The PDK used here is IHP SG13G2 with a modified .lib file: the timing, capacitance and power values were changed, while the .lef, .gds and wire RC files are unchanged. All results below are for the modified .lib, and differ from what the original PDK gives.

**src/rtl/output_port_fifo.sv**
```systemverilog
// output_port_fifo: first-word-fall-through output-port buffer with valid/ready drain, last-write register and sticky overflow.
// Define OUTPUT_PORT_DROP_CNT_EN to add a saturating 16-bit dropped-write counter (drop_count).
module output_port_fifo #(
    parameter int WIDTH = 32,
    parameter int DEPTH = 4,
    parameter int AW    = $clog2(DEPTH)
) (
    input  logic             clk,
    input  logic             rst,
    input  logic             wr_en,
    input  logic [WIDTH-1:0] wr_data,
    output logic [WIDTH-1:0] out_data,
    output logic             out_valid,
    input  logic             out_ready,
    output logic [WIDTH-1:0] last_value,
    output logic [AW:0]      count,
    output logic             full,
    output logic             overflow
`ifdef OUTPUT_PORT_DROP_CNT_EN
   ,output logic [15:0]      drop_count
`endif
);
    logic [WIDTH-1:0] mem [DEPTH];
    logic [AW-1:0]    rd_ptr, wr_ptr;
    logic             push, pop, drop;

    assign out_valid = count != '0;
    assign full      = count == (AW+1)'(DEPTH);
    assign pop       = out_valid & out_ready;
    // a pop frees the slot on the same edge, so a full FIFO can still take a write
    assign push      = wr_en & (~full | pop);
    assign drop      = wr_en & full & ~pop;
    assign out_data  = out_valid ? mem[rd_ptr] : '0;

    always_ff @(posedge clk)
        if (push) mem[wr_ptr] <= wr_data;

    always_ff @(posedge clk or posedge rst)
        if (rst) begin
            rd_ptr     <= '0;
            wr_ptr     <= '0;
            count      <= '0;
            last_value <= '0;
            overflow   <= 1'b0;
        end else begin
            if (push) begin
                wr_ptr     <= wr_ptr + AW'(1);
                last_value <= wr_data;
            end
            if (pop) rd_ptr <= rd_ptr + AW'(1);
            count <= count + (AW+1)'(push) - (AW+1)'(pop);
            if (drop) overflow <= 1'b1;
        end

`ifdef OUTPUT_PORT_DROP_CNT_EN
    always_ff @(posedge clk or posedge rst)
        if (rst) drop_count <= '0;
        else if (drop && drop_count != 16'hFFFF) drop_count <= drop_count + 16'd1;
`endif
endmodule

```
**config.mk**
```make
export PLATFORM = ihp-sg13g2
export DESIGN_NAME = output_port_fifo
export DESIGN_NICKNAME = d
export VERILOG_FILES = /design/src/rtl/output_port_fifo.sv
export SDC_FILE = /design/constraint.sdc
export NUM_CORES = 1
export LEC_CHECK = 0
export BUFFER_PORTS_ARGS = -buffer_cell sg13g2_buf_4
export CAP_MARGIN = 25
export CORE_ASPECT_RATIO = 0.75
export CORE_UTILIZATION = 50
export CTS_CLUSTER_SIZE = 5
export DETAILED_ROUTE_END_ITERATION = 6
export HOLD_SLACK_MARGIN = 0.03
export LIB_FILES = /design/modified/sg13g2_stdcell_typ_1p20V_25C.lib
export PLACE_DENSITY_LB_ADDON = 0.08
export SYNTH_ARGS = -nofsm -noshare
export SYNTH_HDL_FRONTEND = slang
export SYNTH_SLANG_ARGS = --single-unit
export TNS_END_PERCENT = 10
```
**constraint.sdc**
```tcl
create_clock -name clk -period 2.22 [get_ports clk]
set_clock_uncertainty 0.05 [all_clocks]
set_input_delay 0.444 -clock clk [delete_from_list [all_inputs] [get_ports clk]]
set_output_delay 0.444 -clock clk [all_outputs]
set_load 0.01 [all_outputs]
```
**ihp-sg13g2_excerpts/config.mk**
```make
# Excerpt of ihp-sg13g2/config.mk
# The design's config.mk overrides what is set with ?=.
export DONT_USE_CELLS += \
sg13g2_lgcp_1 \
sg13g2_sighold \
sg13g2_slgcp_1 \
sg13g2_dfrbp_2
export IO_PLACER_V ?= Metal2
export IO_PLACER_H ?= Metal3
export CORE_MARGIN ?= 17.5
export PLACE_DENSITY ?= 0.65
export MIN_ROUTING_LAYER    ?= Metal2
export MAX_ROUTING_LAYER    ?= Metal5
```
**ihp-sg13g2_excerpts/tech.lef**
```lef
# Excerpt of ihp-sg13g2/lef/sg13g2_tech.lef
LAYER Metal1
  TYPE ROUTING ;
  DIRECTION HORIZONTAL ;
  PITCH 0.42 ;
  WIDTH 0.16 ;
END Metal1
LAYER Metal2
  TYPE ROUTING ;
  DIRECTION VERTICAL ;
  PITCH 0.48 ;
  WIDTH 0.20 ;
END Metal2
LAYER Metal3
  TYPE ROUTING ;
  DIRECTION HORIZONTAL ;
  PITCH 0.42 ;
  WIDTH 0.20 ;
END Metal3
LAYER Metal4
  TYPE ROUTING ;
  DIRECTION VERTICAL ;
  PITCH 0.48 ;
  WIDTH 0.20 ;
END Metal4
LAYER Metal5
  TYPE ROUTING ;
  DIRECTION HORIZONTAL ;
  PITCH 0.42 ;
  WIDTH 0.20 ;
END Metal5
# Excerpt of ihp-sg13g2/lef/sg13g2_stdcell.lef
SITE CoreSite
  CLASS CORE ;
  SIZE 0.48 BY 3.78 ;
END CoreSite
```
**ihp-sg13g2_excerpts/setRC.tcl**
```tcl
# Excerpt of ihp-sg13g2/setRC.tcl
# Resistance in kohm and capacitance in pF, per um of wire. Final timing uses extracted values instead.
set_layer_rc -layer Metal2 -resistance 2.53519E-03 -capacitance 1.69121E-04
set_layer_rc -layer Metal3 -resistance 1.54329E-03 -capacitance 1.82832E-04
set_layer_rc -layer Metal4 -resistance 6.31424E-04 -capacitance 1.66454E-04
set_layer_rc -layer Metal5 -resistance 6.84051E-04 -capacitance 8.57431E-05
set_wire_rc -signal -resistance 2.07259E-03 -capacitance 1.73072E-04
set_wire_rc -clock -resistance 2.48603E-03 -capacitance 1.44812E-04
```
**ihp-sg13g2_excerpts/modified/cells.lib**
```liberty
/* Modified .lib (not the original IHP SG13G2 values) */
/* Excerpt of the modified library that the flow read. It holds, for a selection of cell families,
   the type with the most instances after synthesis of run 1. It also covers part of the worst setup
   path after synthesis of run 1. Some of that path's arcs have their delay table, with only the
   index points near the path's slews and loads. Where several tables fit an arc's edges, the
   slowest sets its delay; tables that set no delay on this path are left out. The other tables are
   samples, cut to their first index points. Everything else is left out. */
/* /design/modified/sg13g2_stdcell_typ_1p20V_25C.lib (modified) */
library (sg13g2_stdcell_typ_1p20V_25C) {
  delay_model : table_lookup;
  capacitive_load_unit (1,pf);
  leakage_power_unit : "1pW";
  time_unit : "1ns";
  voltage_unit : "1V";
  nom_voltage : 1.2;
  power_lut_template (POWER_7x7ds1) {
    variable_1 : input_transition_time;
    variable_2 : total_output_net_capacitance;
  }
  lu_table_template (TIMING_DELAY_7x7ds1) {
    variable_1 : input_net_transition;
    variable_2 : total_output_net_capacitance;
  }
  power_lut_template (passive_POWER_7x1ds1) {
    variable_1 : input_transition_time;
  }
  cell (sg13g2_a21oi_1) {
    area : 9.072;
    cell_leakage_power : 151.11;
    pin (Y) {
      direction : "output";
      function : "!((A1*A2)+B1)";
      timing () {
        related_pin : "A1";
        timing_sense : negative_unate;
        timing_type : combinational;
        cell_rise (TIMING_DELAY_7x7ds1) {
          index_1 ("0.0186, 0.0966");
          index_2 ("0.001, 0.0234");
          values ( \
            "0.0253315, 0.0964996", \
            "0.0392298, 0.114027" \
          );
        }
      }
    }
    pin (A1) {
      direction : "input";
      capacitance : 0.00265225;
    }
    pin (A2) {
      direction : "input";
      capacitance : 0.00268355;
    }
    pin (B1) {
      direction : "input";
      capacitance : 0.0025329;
    }
  }
  cell (sg13g2_and2_1) {
    area : 9.072;
    cell_leakage_power : 125.225;
    pin (X) {
      direction : "output";
      function : "(A*B)";
      timing () {
        related_pin : "B";
        timing_sense : positive_unate;
        timing_type : combinational;
        cell_fall (TIMING_DELAY_7x7ds1) {
          index_1 ("0.0186, 0.0966");
          index_2 ("0.001, 0.0234");
          values ( \
            "0.0503847, 0.0967313", \
            "0.07984, 0.127114" \
          );
        }
      }
      internal_power () {
        related_pin : "B";
        rise_power (POWER_7x7ds1) {
          index_1 ("0.0186, 0.0966");
          index_2 ("0.001, 0.0234, 0.039");
          values ( \
            "0.0101712, 0.0106951, 0.0106982", \
            "0.00985034, 0.0103193, 0.0104447" \
          );
        }
      }
    }
    pin (A) {
      direction : "input";
      capacitance : 0.0021866;
    }
    pin (B) {
      direction : "input";
      capacitance : 0.00218106;
    }
  }
  cell (sg13g2_buf_1) {
    area : 7.2576;
    cell_leakage_power : 123.555;
    pin (X) {
      direction : "output";
      function : "A";
    }
    pin (A) {
      direction : "input";
      capacitance : 0.00181071;
    }
  }
  cell (sg13g2_buf_2) {
    area : 9.072;
    pin (X) {
      direction : "output";
      function : "A";
      timing () {
        related_pin : "A";
        timing_sense : positive_unate;
        timing_type : combinational;
        cell_rise (TIMING_DELAY_7x7ds1) {
          index_1 ("0.0186, 0.0966, 0.174");
          index_2 ("0.001, 0.0468, 0.078, 0.1296");
          values ( \
            "0.0403692, 0.0908654, 0.122376, 0.174181", \
            "0.067326, 0.118601, 0.150077, 0.201846", \
            "0.0847678, 0.137109, 0.168633, 0.220466" \
          );
        }
      }
    }
    pin (A) {
      direction : "input";
      capacitance : 0.00209541;
    }
  }
  cell (sg13g2_dfrbpq_1) {
    area : 48.9888;
    cell_leakage_power : 730.038;
    pin (Q) {
      direction : "output";
      function : "IQ";
      timing () {
        related_pin : "CLK";
        timing_sense : non_unate;
        timing_type : rising_edge;
        cell_rise (TIMING_DELAY_7x7ds1) {
          index_1 ("0.0186, 0.0966");
          index_2 ("0.001, 0.0234");
          values ( \
            "0.12036, 0.170598", \
            "0.14929, 0.199971" \
          );
        }
      }
    }
    pin (CLK) {
      direction : "input";
      capacitance : 0.00213265;
      internal_power () {
        rise_power (passive_POWER_7x1ds1) {
          index_1 ("0.0186, 0.0966");
          values ( \
            "0.00894791, 0.00863501" \
          );
        }
      }
    }
    pin (D) {
      direction : "input";
      capacitance : 0.00109311;
    }
    pin (RESET_B) {
      direction : "input";
      capacitance : 0.00391673;
    }
    ff (IQ,IQN) {
      clear : "RESET_B'";
      clocked_on : "CLK";
      next_state : "D";
    }
  }
  cell (sg13g2_inv_1) {
    area : 5.4432;
    cell_leakage_power : 53.5527;
    pin (Y) {
      direction : "output";
      function : "!(A)";
      timing () {
        related_pin : "A";
        timing_sense : negative_unate;
        timing_type : combinational;
        cell_rise (TIMING_DELAY_7x7ds1) {
          index_1 ("0.0186, 0.0966");
          index_2 ("0.001, 0.0234");
          values ( \
            "0.0102824, 0.0424484", \
            "0.0199167, 0.0636895" \
          );
        }
      }
    }
    pin (A) {
      direction : "input";
      capacitance : 0.0025807;
    }
  }
  cell (sg13g2_mux2_1) {
    area : 18.144;
    cell_leakage_power : 347.338;
    pin (X) {
      direction : "output";
      function : "(!S*A0)+(S*A1)";
      internal_power () {
        related_pin : "S";
        rise_power (POWER_7x7ds1) {
          index_1 ("0.0186, 0.0966, 0.174");
          index_2 ("0.001, 0.0234");
          values ( \
            "0.0104383, 0.010876", \
            "0.0103332, 0.0107487", \
            "0.0102974, 0.0106314" \
          );
        }
      }
    }
    pin (A0) {
      direction : "input";
      capacitance : 0.00222444;
    }
    pin (A1) {
      direction : "input";
      capacitance : 0.00230769;
    }
    pin (S) {
      direction : "input";
      capacitance : 0.00404025;
    }
  }
  cell (sg13g2_mux4_1) {
    area : 38.1024;
    pin (X) {
      direction : "output";
      function : "(A0*(!S0*!S1))+(A1*(S0*!S1))+(A2*(!S0*S1))+(A3*(S0*S1))";
      timing () {
        related_pin : "S0";
        timing_sense : negative_unate;
        timing_type : combinational;
        when : "(A2 * !A3 * S1)";
        cell_fall (TIMING_DELAY_7x7ds1) {
          index_1 ("0.0966, 0.174, 0.3294");
          index_2 ("0.001, 0.0234");
          values ( \
            "0.218018, 0.293165", \
            "0.241507, 0.316572", \
            "0.276069, 0.350956" \
          );
        }
      }
    }
    pin (A0) {
      direction : "input";
      capacitance : 0.00222592;
    }
    pin (A1) {
      direction : "input";
      capacitance : 0.00220779;
    }
    pin (A2) {
      direction : "input";
      capacitance : 0.00222484;
    }
    pin (A3) {
      direction : "input";
      capacitance : 0.00227425;
    }
    pin (S0) {
      direction : "input";
      capacitance : 0.00659902;
    }
    pin (S1) {
      direction : "input";
      capacitance : 0.00401444;
    }
  }
  cell (sg13g2_nand2b_1) {
    area : 9.072;
    cell_leakage_power : 149.197;
    pin (Y) {
      direction : "output";
      function : "!(!A_N*B)";
      timing () {
        related_pin : "A_N";
        timing_sense : positive_unate;
        timing_type : combinational;
        cell_rise (TIMING_DELAY_7x7ds1) {
          index_1 ("0.0186, 0.0966");
          index_2 ("0.001, 0.0234, 0.039");
          values ( \
            "0.0333375, 0.0752403, 0.103094", \
            "0.0546823, 0.0969504, 0.124924" \
          );
        }
      }
    }
    pin (A_N) {
      direction : "input";
      capacitance : 0.00215249;
    }
    pin (B) {
      direction : "input";
      capacitance : 0.00290436;
    }
  }
  cell (sg13g2_nor3_2) {
    area : 16.3296;
    cell_leakage_power : 211.709;
    pin (Y) {
      direction : "output";
      function : "!(A+B+C)";
      timing () {
        related_pin : "A";
        timing_sense : negative_unate;
        timing_type : combinational;
        cell_rise (TIMING_DELAY_7x7ds1) {
          index_1 ("0.0186, 0.0966, 0.174");
          index_2 ("0.001, 0.0468");
          values ( \
            "0.0363066, 0.142747", \
            "0.049343, 0.156973", \
            "0.057083, 0.168276" \
          );
        }
      }
    }
    pin (A) {
      direction : "input";
      capacitance : 0.0056445;
    }
    pin (B) {
      direction : "input";
      capacitance : 0.00563676;
    }
    pin (C) {
      direction : "input";
      capacitance : 0.00546041;
    }
  }
  cell (sg13g2_o21ai_1) {
    area : 9.072;
    cell_leakage_power : 231.751;
    pin (Y) {
      direction : "output";
      function : "!((A1+A2)*B1)";
      timing () {
        related_pin : "A1";
        timing_sense : negative_unate;
        timing_type : combinational;
        cell_rise (TIMING_DELAY_7x7ds1) {
          index_1 ("0.0186, 0.0966, 0.174");
          index_2 ("0.001, 0.0234, 0.039");
          values ( \
            "0.0588205, 0.196792, 0.291266", \
            "0.0839065, 0.225308, 0.320031", \
            "0.100218, 0.249713, 0.344783" \
          );
        }
      }
    }
    pin (A1) {
      direction : "input";
      capacitance : 0.00296696;
    }
    pin (A2) {
      direction : "input";
      capacitance : 0.00293973;
    }
    pin (B1) {
      direction : "input";
      capacitance : 0.00282447;
    }
  }
  cell (sg13g2_or2_1) {
    area : 9.072;
    cell_leakage_power : 103.406;
    pin (X) {
      direction : "output";
      function : "(A+B)";
      timing () {
        related_pin : "A";
        timing_sense : positive_unate;
        timing_type : combinational;
        cell_rise (TIMING_DELAY_7x7ds1) {
          index_1 ("0.0186, 0.0966, 0.174");
          index_2 ("0.001, 0.0234");
          values ( \
            "0.0450934, 0.0978728", \
            "0.0748243, 0.128022", \
            "0.0939976, 0.147891" \
          );
        }
      }
    }
    pin (A) {
      direction : "input";
      capacitance : 0.00244406;
    }
    pin (B) {
      direction : "input";
      capacitance : 0.00227415;
    }
  }
  cell (sg13g2_tiehi) {
    area : 7.2576;
    cell_leakage_power : 102.196;
    pin (L_HI) {
      direction : "output";
      function : "1";
    }
  }
  cell (sg13g2_xnor2_1) {
    area : 14.5152;
    cell_leakage_power : 257.092;
    pin (Y) {
      direction : "output";
      function : "!(A^B)";
      timing () {
        related_pin : "A";
        timing_sense : non_unate;
        timing_type : combinational;
        cell_rise (TIMING_DELAY_7x7ds1) {
          index_1 ("0.0186, 0.0966, 0.174");
          index_2 ("0.001, 0.0234, 0.039");
          values ( \
            "0.0320937, 0.109985, 0.163045", \
            "0.0483433, 0.128964, 0.182239", \
            "0.0584378, 0.145357, 0.199091" \
          );
        }
      }
    }
    pin (A) {
      direction : "input";
      capacitance : 0.00460987;
    }
    pin (B) {
      direction : "input";
      capacitance : 0.00417241;
    }
  }
}
```
Results with the modified .lib:
Word-level counts from Yosys, hierarchy flattened
Memories as Yosys holds them, arrays and structs flattened.
Index checks and enable logic that the tools add are counted.
Widths: inputs -> output; s select.

operators by class
  reduce and logical (&&, ||, !) cells = 1
  div/mod/pow operators = 0
  multiplexer cells = 3
  add/subtract/negate cells = 4
  shifts and indexed selects = 0
  $mul = 0
  bitwise operators = 7
  $lt $le $gt $ge = 0
  equal/unequal tests = 1

operator list
  operator             number
  $mux 32              1
  $add 2x1->2 const B  2
  $and 1x1->1          4
  $add 3x1->3          1
  $eq 3x3->1 const B   1
  $reduce_bool 3->1    1
  $sub 3x1->3          1
  $mux 1               2
  $not 1->1            2
  $or 1x1->1           1

word-level totals
  memory bits (read-only) = 0
  memories kept = 1
  output and inout bits = 70
  bits of input ports = 36
  bits in latches = 0
  RAM bits = 128
  word-level logic and storage cells = 22
  register bits = 40

memory list
  name  words  bits a word  read ports  clocked after Yosys merged registers in  write ports  line  RTL
  mem   4      32           1           0                                        1            23    logic [WIDTH-1:0] mem [DEPTH];

Depth between registers and ports, before layout
Gate-level depths: netlist of run 1.

  depth after elaboration = 6
  gate-level depth with buffers = 8
  gate-level depth less buffers = 4

Worst setup path before layout of run 1
Ideal clock, no wire load.

  path kind = register to output
  start = register rd_ptr[0]
  end = output out_data[10]
  cell stages (with the launch flop) = 5
  setup slack = 1.087 ns
  data required time = 1.726 ns
  path buffers = 2
  arrival = 0.639 ns
  path through = dfrbpq_1 buf_2 buf_2 mux4_1 and2_1

between the ends
  word-level cells in the longest chain between the ends = 2

ends and longest elaborated chain
  what                      line  RTL
  start: declaration        24    logic [AW-1:0] rd_ptr, wr_ptr;
  start signal: assignment  50    if (pop) rd_ptr <= rd_ptr + AW'(1);
  $mem_v2 4x32              -
  $mux 32                   33    assign out_data = out_valid ? mem[rd_ptr] : '0;
  end: declaration          12    output logic [WIDTH-1:0] out_data,

Every way passes these cells.

Worst setup path in the final report of run 1
  start = register rd_ptr[0]
  end = output out_data[14]

The elaborated chain is that of the path after synthesis.

Use of the excerpt's cells after synthesis of run 1
instances and area
  cell                           number  total area (sq um)
  dfrbpq_1                       168     8,230.1
  mux2_1                         160     2,903.0
  and2_1                         34      308.4
  mux4_1                         32      1,219.3
  buf_1                          11      79.8
  o21ai_1                        6       54.4
  buf_2                          5       45.4
  inv_1                          5       27.2
  nor3_2                         3       49.0
  xnor2_1                        3       43.5
  nand2b_1                       3       27.2
  a21oi_1                        2       18.1
  or2_1                          2       18.1
  tiehi                          1       7.3
  types not in the excerpt (12)  36      782.0
  all cells                      471     13,813.0

Worst setup path after synthesis of run 1, arc by arc
Ideal clock, no wire load.

launch
  path kind = register to output
  launch clock arrival = 0.0000 ns

arcs
  cell      timing arc  edge in and out  input slew (ns)  output load (pF)  cell delay (ns)  arrival at the output (ns)
  dfrbpq_1  CLK to Q    rise to rise     0.0000           0.0021            0.1160           0.1160
  buf_2     A to X      rise to rise     0.0166           0.0378            0.0803           0.1963
  buf_2     A to X      rise to rise     0.0624           0.0786            0.1386           0.3348
  mux4_1    S0 to X     rise to fall     0.1213           0.0021            0.2293           0.5642
  and2_1    B to X      fall to fall     0.0340           0.0100            0.0749           0.6391

end of the path
  arrival = 0.6391 ns
  data required time = 1.7260 ns
  setup slack = 1.0869 ns

Results with the modified .lib:
==> results.py, run 1 <==
metrics = {
    "critical_path": {
        "rr_endpoint": "mem[1][13]$_DFFE_PP_",
        "ff2ff_setup_slack_ns": 0.89,
        "path_max_fanout": 6,
        "r2r_start": "count[0]$_DFF_PP0_",
        "critPathRequiredTime_ns": 1.73,
        "critPathArrivalTime_ns": 1.19,
        "setup.worst_path.start_class": "flip-flop",
        "critical_path_class": "reg2out",
        "r2r_cells": 5,
        "cp-end-kind": "primary output",
    },
    "outcome": {
        "status": "complete, but fails checks",
        "failed_checks": "fanout limit",
    },
    "floorplanning": {
        "n_tap_cell": 0,
        "core.rowCount": 37,
        "top_level_ports": 106,
        "fp.coreArea_um2": 26800,
        "die_y_um": 179,
        "fp.dieArea_um2": 40600,
        "die_width_um": 227,
        "initial_core_utilization_pct": 51.6,
    },
    "timing": {
        "worstMarginPinSlew_ns": 0.417,
        "layout_min_cycle_time_ns": 1.68,
        "timing.final.hold_violations": 0,
        "final_critical_path_setup_slack_ns": 0.538,
        "report.final.slew_viol_count": 0,
        "post-route-period-util_pct": 75.8,
        "pins_over_their_fanout_limit": 1,
        "final-setup-viol-count": 0,
        "slew_headroom_pct": 83.4,
        "clock.fmax_mhz": 594,
        "setup_tns_ns": 0,
        "rsz0062_at_grt": "no",
    },
    "clocking": {
        "post_cts_hold_buffer_count": 0,
        "clkSinkCount": 168,
        "cts.root.buffer_cell": "sg13g2_buf_8",
        "tritoncts_clock_tree": "done",
        "path_clk_slew_ns": 0.02,
        "insertion_delay_ns": 0.23,
        "cts_resized": 0,
        "postCtsSetupBuffers": 0,
        "cts_made_buffers": 49,
        "max-clock-path-buffers": 3,
        "cts_max_level": 5,
    },
    "drt": {
        "drt-pass1-iter-count": 4,
        "wl_mm": 23.8,
        "route.detailed.vias_per_inst": 5.63,
        "routedWlPerCell_um": 30.9,
        "routedLengthmetal2_mm": 12.5,
        "via_count": 4333,
        "drt.antenna.violating_nets": 0,
        "drt_iter0_drc": 167,
        "drc": 0,
        "wl_metal4_um": 82,
        "route.metal3.wl_mm": 11.1,
    },
    "cells_and_area": {
        "insertedDiodeCount": 0,
        "layoutNonFillerInstCount": 770,
        "layout.nets": 800,
        "post_route_cells_drive_above_1_share_pct": 21.7,
        "areaGrowthSynthToFinish_pct": 26.1,
    },
    "synthesis": {
        "synthesis_warnings": 1,
        "synth_seq_cells": 168,
        "synthesis.area_per_instance_um2": 29.3,
        "synth_area_um2": 13800,
        "seq_area_frac_synth_pct": 59.6,
        "synth_cell_type_count": 26,
        "postSynthCellCount": 471,
        "ys.flop_type": "sg13g2_dfrbpq_1",
    },
    "global_route": {
        "grt_pass1_wl_mm": 36.6,
        "groute.usage.overall_pct": 8.02,
        "maximum_number_of_pins_on_one_net_before_global_route_repair": 17,
        "globalRouteOverflowTotal": 0,
        "grt_pass1_vias": 5001,
        "antenna_found_initial": 0,
    },
    "pwr": {
        "combinationalPowerShare_pct": 32.3,
        "power.share.clock_pct": 27.5,
        "power_leakage_uw": 1.18,
        "max-vdd-ir-drop_mv": 11.8,
        "internal-power_uw": 10400,
        "power_density_nw_per_um2": 743,
        "power_switching_uw": 2530,
        "p_sw_share_pct": 19.6,
        "power.share.sequential_pct": 40.3,
    },
    "hold_path": {
        "whs_endpoint": "overflow$_DFFE_PP0P_",
        "min_path_type": "reg2reg",
        "worst_hold_startpoint": "overflow$_DFFE_PP0P_",
        "timing.hold.worst_path_depth": 1,
    },
    "place": {
        "dp_hpwl_mm": 17.9,
        "place.gp.congestion": 0.489,
        "dp_worst_setup_slack_ns": 0.630,
        "portBuffers": 105,
        "numPlacedInstances": 713,
    },
    "run": {
        "cap_violations": 0,
    },
}
-- sequential cells by signal (all words and copies together) (netlist names) --
| register | flops |
|---|---|
| mem | 128 |
| rd_ptr | 2 |
| overflow | 1 |
| count | 3 |
| last_value | 32 |
| wr_ptr | 2 |
-- cell type report --
cell class,count,area (µm²)
timing repair buffer,152,1870
clock buffer,57,1580
sequential,168,8230
inverter,5,27.2
multi-input combinational,260,4790
tie,128,929
fill,1198,9370
-- power by group through the flow --
stage,logic (µW),registers [µW],clock network (µW)
4_1_cts,4280,5220,3580
3_5_place_dp,4250,5230,0
3_3_place_gp,4190,5200,0
5_1_grt,4500,5320,3720
2_1_floorplan,3010,5040,0
6_report,4180,5210,3560
-- cells in the final DEF (no fill, tap or decap), types with 6 or more instances in the layout --
master,count
sg13g2_and2_1,34
sg13g2_buf_1,45
sg13g2_buf_16,16
sg13g2_buf_2,10
sg13g2_buf_4,105
sg13g2_buf_8,33
sg13g2_dfrbpq_1,168
sg13g2_mux2_1,160
sg13g2_mux4_1,32
sg13g2_o21ai_1,6
sg13g2_tiehi,128
-- kinds of logic after synthesis --
logic type | after synthesis | synth area share, %
muxes | 192 | 29.8
DFF | 168 | 59.6
and+or+nand+nor | 54 | 3.66
buffers and inverters | 42 | 5.71
AOI/OAI and AO/OA | 10 | 0.722
xor gates and xnor gates | 4 | 0.420
other | 1 | 0.0525
-- how the worst max path moves through the flow --
stage	from	endpoint
floorplan	rd_ptr[0]$_DFFE_PP0P_	out_data[10]
global placement	out_ready	last_value[13]$_DFFE_PP0P_
detailed placement	out_ready	last_value[20]$_DFFE_PP0P_
CTS	rd_ptr[0]$_DFFE_PP0P_	out_data[18]
global route	rd_ptr[0]$_DFFE_PP0P_	out_data[14]
finish	rd_ptr[0]$_DFFE_PP0P_	out_data[14]
-- synth_stat cells, types with 2 or more instances --
cell | n | area, µm²
sg13g2_buf_8 | 6 | 142
sg13g2_nor3_1 | 3 | 27.2
sg13g2_mux2_1 | 160 | 2900
sg13g2_buf_1 | 11 | 79.8
sg13g2_and2_1 | 34 | 308
sg13g2_xnor2_1 | 3 | 43.5
sg13g2_mux4_1 | 32 | 1220
sg13g2_inv_1 | 5 | 27.2
sg13g2_nor2_1 | 3 | 21.8
sg13g2_buf_16 | 9 | 408
sg13g2_nor3_2 | 3 | 49.0
sg13g2_nand2b_1 | 3 | 27.2
sg13g2_dfrbpq_1 | 168 | 8230
sg13g2_o21ai_1 | 6 | 54.4
sg13g2_a21oi_1 | 2 | 18.1
sg13g2_buf_2 | 5 | 45.4
sg13g2_buf_4 | 6 | 87.1
sg13g2_or2_1 | 2 | 18.1
sg13g2_nand3_1 | 2 | 18.1
sg13g2_nand2_1 | 2 | 14.5
-- through the flow --
stage | util (%) | instance area, µm² | hold WS (ns) | power (µW)
4_1_cts | 65.0 | 17400 | 0.145 | 13100
3_3_place_gp | 59.1 | 15800 | 0.139 | 9380
6_report | 65.0 | 17400 | 0.145 | 12900
5_1_grt | 65.0 | 17400 | 0.154 | 13500
3_5_place_dp | 59.1 | 15800 | 0.141 | 9490
2_1_floorplan | - | 14700 | 0.150 | 8050
-- layer usage --
metal   global-route usage [%]  part of all wire [%]  vias to the layer above
Metal5                       0                     0                        -
Metal4                       0                  0.35                        0
Metal3                    13.6                    47                       16
Metal2                    19.1                    53                     1977
Metal1                       -                     -                     2340
-- worst max-delay path: stages, from the launching register on --
cell and delay (ns):
sg13g2_dfrbpq_1 0.22, sg13g2_buf_2 0.14, sg13g2_buf_1 0.20, sg13g2_mux4_1 0.27
sg13g2_and2_1 0.07, sg13g2_buf_4 0.05
Note: power is estimated with default switching activity, not from simulation.
==> run 2: changes to the inputs <==
==> constraint.sdc (replaced) <==
create_clock -name clk -period 1.5 [get_ports clk]
set_clock_uncertainty 0.05 [all_clocks]
set_input_delay 0.3 -clock clk [delete_from_list [all_inputs] [get_ports clk]]
set_output_delay 0.3 -clock clk [all_outputs]
set_load 0.01 [all_outputs]
Results with the modified .lib:
==> results.py, run 2 (same netlist as run 1, synthesis figures left out) <==
metrics = {
    "drt": {
        "route.detailed.vias_per_inst": 5.58,
        "drt-pass1-iter-count": 4,
        "routedWlPerCell_um": 31.3,
        "wl_mm": 24.5,
        "wl_metal4_um": 189,
        "drt.antenna.violating_nets": 0,
        "routedLengthmetal2_mm": 12.9,
        "via_count": 4370,
        "drc": 0,
        "drt_iter0_drc": 168,
        "route.metal3.wl_mm": 11.3,
    },
    "critical_path": {
        "path_max_fanout": 6,
        "crit_top_cell": "sg13g2_buf_4",
        "crit_path_leading_delay_family": "buffers and inverters",
        "cp.buffers_inverters": 3,
        "critical_path_class": "reg2out",
        "critPathRequiredTime_ns": 1.15,
        "crit_path_top_delay_cell": "sg13g2_mux4_1",
        "cp-end-kind": "primary output",
        "worstPathCellList": "buf_4 > buf_2 > mux4_1 > and2_1 > buf_4",
        "setup.worst_path.start_class": "flip-flop",
        "critPathArrivalTime_ns": 1.06,
        "slowest_delay_ns": 0.24,
    },
    "clocking": {
        "cts.root.buffer_cell": "sg13g2_buf_8",
        "tritoncts_clock_tree": "done",
        "postCtsSetupBuffers": 0,
        "post_cts_hold_buffer_count": 0,
        "clkSinkCount": 168,
        "cts_max_level": 5,
        "path_clk_slew_ns": 0.02,
        "insertion_delay_ns": 0.23,
        "cts_made_buffers": 49,
        "max-clock-path-buffers": 3,
    },
    "cells_and_area": {
        "insertedDiodeCount": 0,
        "largest_register_ff_count": 128,
        "most-common-layout-cells": "sg13g2_dfrbpq_1, sg13g2_mux2_1, sg13g2_tiehi, sg13g2_buf_4, sg13g2_buf_1",
        "reg_with_most_ffs": "mem",
        "most_common_library_cell_in_the_layout_ignoring_fill_and_taps": "sg13g2_dfrbpq_1",
        "areaGrowthSynthToFinish_pct": 27.0,
        "layout.nets": 813,
        "core_occupancy_in_the_finished_layout_pct": 65.5,
        "post_route_cells_drive_above_1_share_pct": 22.6,
        "top_regs": "mem x128, last_value x32, count x3",
    },
    "timing": {
        "timing.final.hold_violations": 0,
        "pins_over_their_fanout_limit": 1,
        "slew_headroom_pct": 92.4,
        "setup_tns_ns": 0,
        "clock.fmax_mhz": 710,
        "report.final.slew_viol_count": 0,
        "layout_min_cycle_time_ns": 1.41,
        "final-setup-viol-count": 0,
        "post-route-period-util_pct": 93.9,
        "rsz0062_at_grt": "no",
        "worstMarginPinSlew_ns": 0.191,
    },
    "place": {
        "portBuffers": 105,
        "dp_hpwl_mm": 18.6,
        "place.gp.congestion": 0.489,
    },
    "outcome": {
        "status": "complete, but fails checks",
        "failed_checks": "fanout limit",
    },
    "global_route": {
        "groute.usage.overall_pct": 8.30,
        "maximum_number_of_pins_on_one_net_before_global_route_repair": 17,
        "grt_pass1_wl_mm": 38.0,
        "grt_pass1_vias": 5061,
        "antenna_found_initial": 0,
        "globalRouteOverflowTotal": 0,
    },
    "floorplanning": {
        "top_level_ports": 106,
        "fp.coreArea_um2": 26800,
        "n_tap_cell": 0,
        "fp.dieArea_um2": 40600,
        "initial_core_utilization_pct": 51.6,
        "die_width_um": 227,
        "die_y_um": 179,
        "core.rowCount": 37,
    },
    "pwr": {
        "power_leakage_uw": 1.17,
        "power_density_nw_per_um2": 1100,
        "max-vdd-ir-drop_mv": 17.4,
        "fin_total_pwr_uw": 19300,
    },
    "hold_path": {
        "min_path_type": "reg2reg",
    },
    "run": {
        "cap_violations": 0,
    },
}
-- run 2: changes by cell type in the layout (fill, tap and decap cells not counted), sizes merged --
| cell | delta |
|---|---|
| buf | +13 |
-- run 2: final timing paths --
kind,from,endpoint,slack (ns),cells past startpoint
min in group asynchronous,rst,wr_ptr[0]$_DFFE_PP0P_,0.25,2
worst max-delay path,rd_ptr[0]$_DFFE_PP0P_,out_data[22],0.09,5
worst min register to register,overflow$_DFFE_PP0P_,overflow$_DFFE_PP0P_,0.14,1
max in group asynchronous,rst,count[0]$_DFF_PP0_,0.84,4
worst max register to register,count[1]$_DFF_PP0_,mem[1][13]$_DFFE_PP_,0.34,8
worst min-delay path,overflow$_DFFE_PP0P_,overflow$_DFFE_PP0P_,0.14,1
-- run 2: report_power, final --
group          internal (µW)  total (µW)  switching (µW)
Clock                   4030        5250            1230
Sequential              7060        7720             657
Combinational           4380        6290            1910
-- run 2: worst register-to-register path: cells and delay by family, from the launching register on --
| family | cells | stage delay (ns) |
|---|---|---|
| buffers and inverters | 4 | 0.43 |
| and+or+nand+nor | 2 | 0.19 |
| AOI/OAI and AO/OA | 1 | 0.06 |
| DFF | 1 | 0.16 |
| muxes | 1 | 0.18 |
-- run 2: area by class of cell --
cell class | count | area (µm²)
tie cells | 128 | 929
repair buffers | 165 | 1990
fillers | 1211 | 9250
flip-flops and latches | 168 | 8230
inverters | 5 | 27.2
clock buffers | 57 | 1580
multi-input cells | 260 | 4790
-- run 2: what timing repair did --
item                                   in CTS  in global routing
endpoints found under the hold margin       0                  0
setup endpoints to repair                   0                  8
resized for setup                           0                  2
-- run 2: routing by layer --
metal	GRT usage, %	part of all wire [%]	vias up
Metal5	0	0	-
Metal4	0	0.77	0
Metal3	13.9	46	26
Metal2	19.9	53	1985
Metal1	-	-	2359
-- run 2: metrics by stage --
step | instance area (µm²) | std cells | hold WS [ns] | worst slack, ns
5_1_grt | 17500 | 783 | 0.134 | 0.00721
3_3_place_gp | 16000 | 726 | 0.139 | 0.284
3_5_place_dp | 16000 | 726 | 0.140 | 0.290
4_1_cts | 17500 | 783 | 0.132 | 0.0289
2_1_floorplan | 14700 | 598 | 0.150 | 0.511
6_report | 17500 | 783 | 0.144 | 0.0916
==> run 3: changes to the inputs <==
--- a/config.mk
+++ b/config.mk
@@ -9,6 +9,7 @@
 export CAP_MARGIN = 25
 export CORE_ASPECT_RATIO = 0.75
 export CORE_UTILIZATION = 50
+export CTS_BUF_LIST = sg13g2_buf_8 sg13g2_buf_16
 export CTS_CLUSTER_SIZE = 5
 export DETAILED_ROUTE_END_ITERATION = 6
 export HOLD_SLACK_MARGIN = 0.03
Results with the modified .lib:
==> results.py, run 3 (same netlist as run 1, synthesis figures left out) <==
metrics = {
    "drt": {
        "routedWlPerCell_um": 31.2,
        "wl_mm": 24.4,
        "drt.antenna.violating_nets": 0,
        "route.detailed.vias_per_inst": 5.61,
        "top_signal_layer_used": "Metal4",
        "routedLengthmetal2_mm": 12.9,
        "drt-pass1-iter-count": 4,
        "route.metal3.wl_mm": 11.3,
        "drc": 0,
        "wl_metal4_um": 174,
        "via_count": 4396,
        "drt_iter0_drc": 177,
    },
    "cells_and_area": {
        "most-common-layout-cells": "sg13g2_dfrbpq_1, sg13g2_mux2_1, sg13g2_tiehi, sg13g2_buf_4, sg13g2_buf_1",
        "post_route_cells_drive_above_1_share_pct": 21.6,
        "final.fill_count": 1219,
        "reg_with_most_ffs": "mem",
        "insertedDiodeCount": 0,
        "top_regs": "mem x128, last_value x32, count x3",
        "largest_register_ff_count": 128,
        "layout.nets": 813,
        "areaGrowthSynthToFinish_pct": 26.7,
        "most_common_library_cell_in_the_layout_ignoring_fill_and_taps": "sg13g2_dfrbpq_1",
    },
    "hold_path": {
        "min_path_type": "reg2reg",
        "worst_hold_startpoint": "overflow$_DFFE_PP0P_",
    },
    "timing": {
        "slew_headroom_pct": 92.4,
        "final-setup-viol-count": 0,
        "report.final.slew_viol_count": 0,
        "post-route-period-util_pct": 93.7,
        "clock.fmax_mhz": 712,
        "final_critical_path_setup_slack_ns": 0.0947,
        "pins_over_their_fanout_limit": 1,
        "rsz0062_at_grt": "no",
        "layout_min_cycle_time_ns": 1.41,
        "worstMarginPinSlew_ns": 0.192,
        "setup_tns_ns": 0,
        "timing.final.hold_violations": 0,
    },
    "clocking": {
        "cts_max_level": 5,
        "post_cts_hold_buffer_count": 0,
        "max-clock-path-buffers": 3,
        "tritoncts_clock_tree": "done",
        "cts_made_buffers": 49,
        "cts.root.buffer_cell": "sg13g2_buf_8",
        "path_clk_slew_ns": 0.02,
        "postCtsSetupBuffers": 0,
        "insertion_delay_ns": 0.23,
        "cts_resized": 0,
        "clkSinkCount": 168,
    },
    "floorplanning": {
        "fp.coreArea_um2": 26800,
        "die_y_um": 179,
        "die_width_um": 227,
        "core.rowCount": 37,
        "fp.dieArea_um2": 40600,
        "top_level_ports": 106,
        "n_tap_cell": 0,
        "initial_core_utilization_pct": 51.6,
    },
    "global_route": {
        "antenna_found_initial": 0,
        "globalRouteOverflowTotal": 0,
        "groute.usage.overall_pct": 8.28,
        "grt_pass1_vias": 5056,
        "grt_pass1_wl_mm": 37.9,
        "maximum_number_of_pins_on_one_net_before_global_route_repair": 17,
    },
    "place": {
        "place.gp.congestion": 0.489,
        "portBuffers": 105,
        "dp_hpwl_mm": 18.6,
        "dp_worst_setup_slack_ns": 0.290,
    },
    "critical_path": {
        "cp-end-kind": "primary output",
        "critPathArrivalTime_ns": 1.06,
        "r2r_start": "count[1]$_DFF_PP0_",
        "critPathRequiredTime_ns": 1.15,
        "setup.worst_path.start_class": "flip-flop",
        "critical_path_class": "reg2out",
        "path_max_fanout": 6,
        "setup.worst_path.start": "rd_ptr[0]$_DFFE_PP0P_",
    },
    "pwr": {
        "power_density_nw_per_um2": 1090,
        "max-vdd-ir-drop_mv": 17.4,
        "fin_total_pwr_uw": 19200,
        "power_leakage_uw": 1.17,
    },
    "outcome": {
        "failed_checks": "fanout limit",
        "status": "complete, but fails checks",
    },
    "run": {
        "cap_violations": 0,
    },
}
## run 3: final cells by class
type                    count  area, µm²  share of cell area [%]
clock buffers              49       1500                    8.59
clock inverters             8       43.5                   0.249
multi-input cells         260       4790                    27.3
flip-flops and latches    168       8230                    47.0
repair buffers            165       1990                    11.3
tie cells                 128        929                    5.31
inverters                   5       27.2                   0.155
## run 3: through the flow
stage          area (µm²)  utilization [%]  hold slack, ns  instances
6_report            17500             65.4           0.144        783
5_1_grt             17500             65.4           0.134        783
4_1_cts             17500             65.3           0.132        783
3_5_place_dp        16000             59.6           0.140        726
3_3_place_gp        16000             59.6           0.139        726
2_1_floorplan       14700                -           0.150        598
## run 3: critical path: stages, from the launching register on
cell and delay [ns]:
sg13g2_dfrbpq_1 0.22, sg13g2_buf_4 0.13, sg13g2_buf_2 0.11, sg13g2_mux4_1 0.24
sg13g2_and2_1 0.07, sg13g2_buf_4 0.05
## run 3: path summary, 6_finish.rpt
check | to | slack [ns] | depth (start not counted)
hold / removal | overflow$_DFFE_PP0P_ | 0.14 | 1
max in group asynchronous | count[0]$_DFF_PP0_ | 0.84 | 4
min in group asynchronous | wr_ptr[0]$_DFFE_PP0P_ | 0.25 | 2
setup reg to reg | mem[1][23]$_DFFE_PP_ | 0.35 | 8
hold reg to reg | overflow$_DFFE_PP0P_ | 0.14 | 1
setup / recovery | out_data[22] | 0.09 | 5
## run 3: report_power, final
part           internal [µW]  switching (µW)
registers               7060             656
clock network           3910            1230
logic                   4380            1910
## run 3: metal layers
| layer | track usage [%] | vias up |
|---|---|---|
| Metal1 | - | 2363 |
| Metal2 | 19.9 | 2004 |
| Metal3 | 13.9 | 29 |
| Metal4 | 0 | 0 |
| Metal5 | 0 | - |
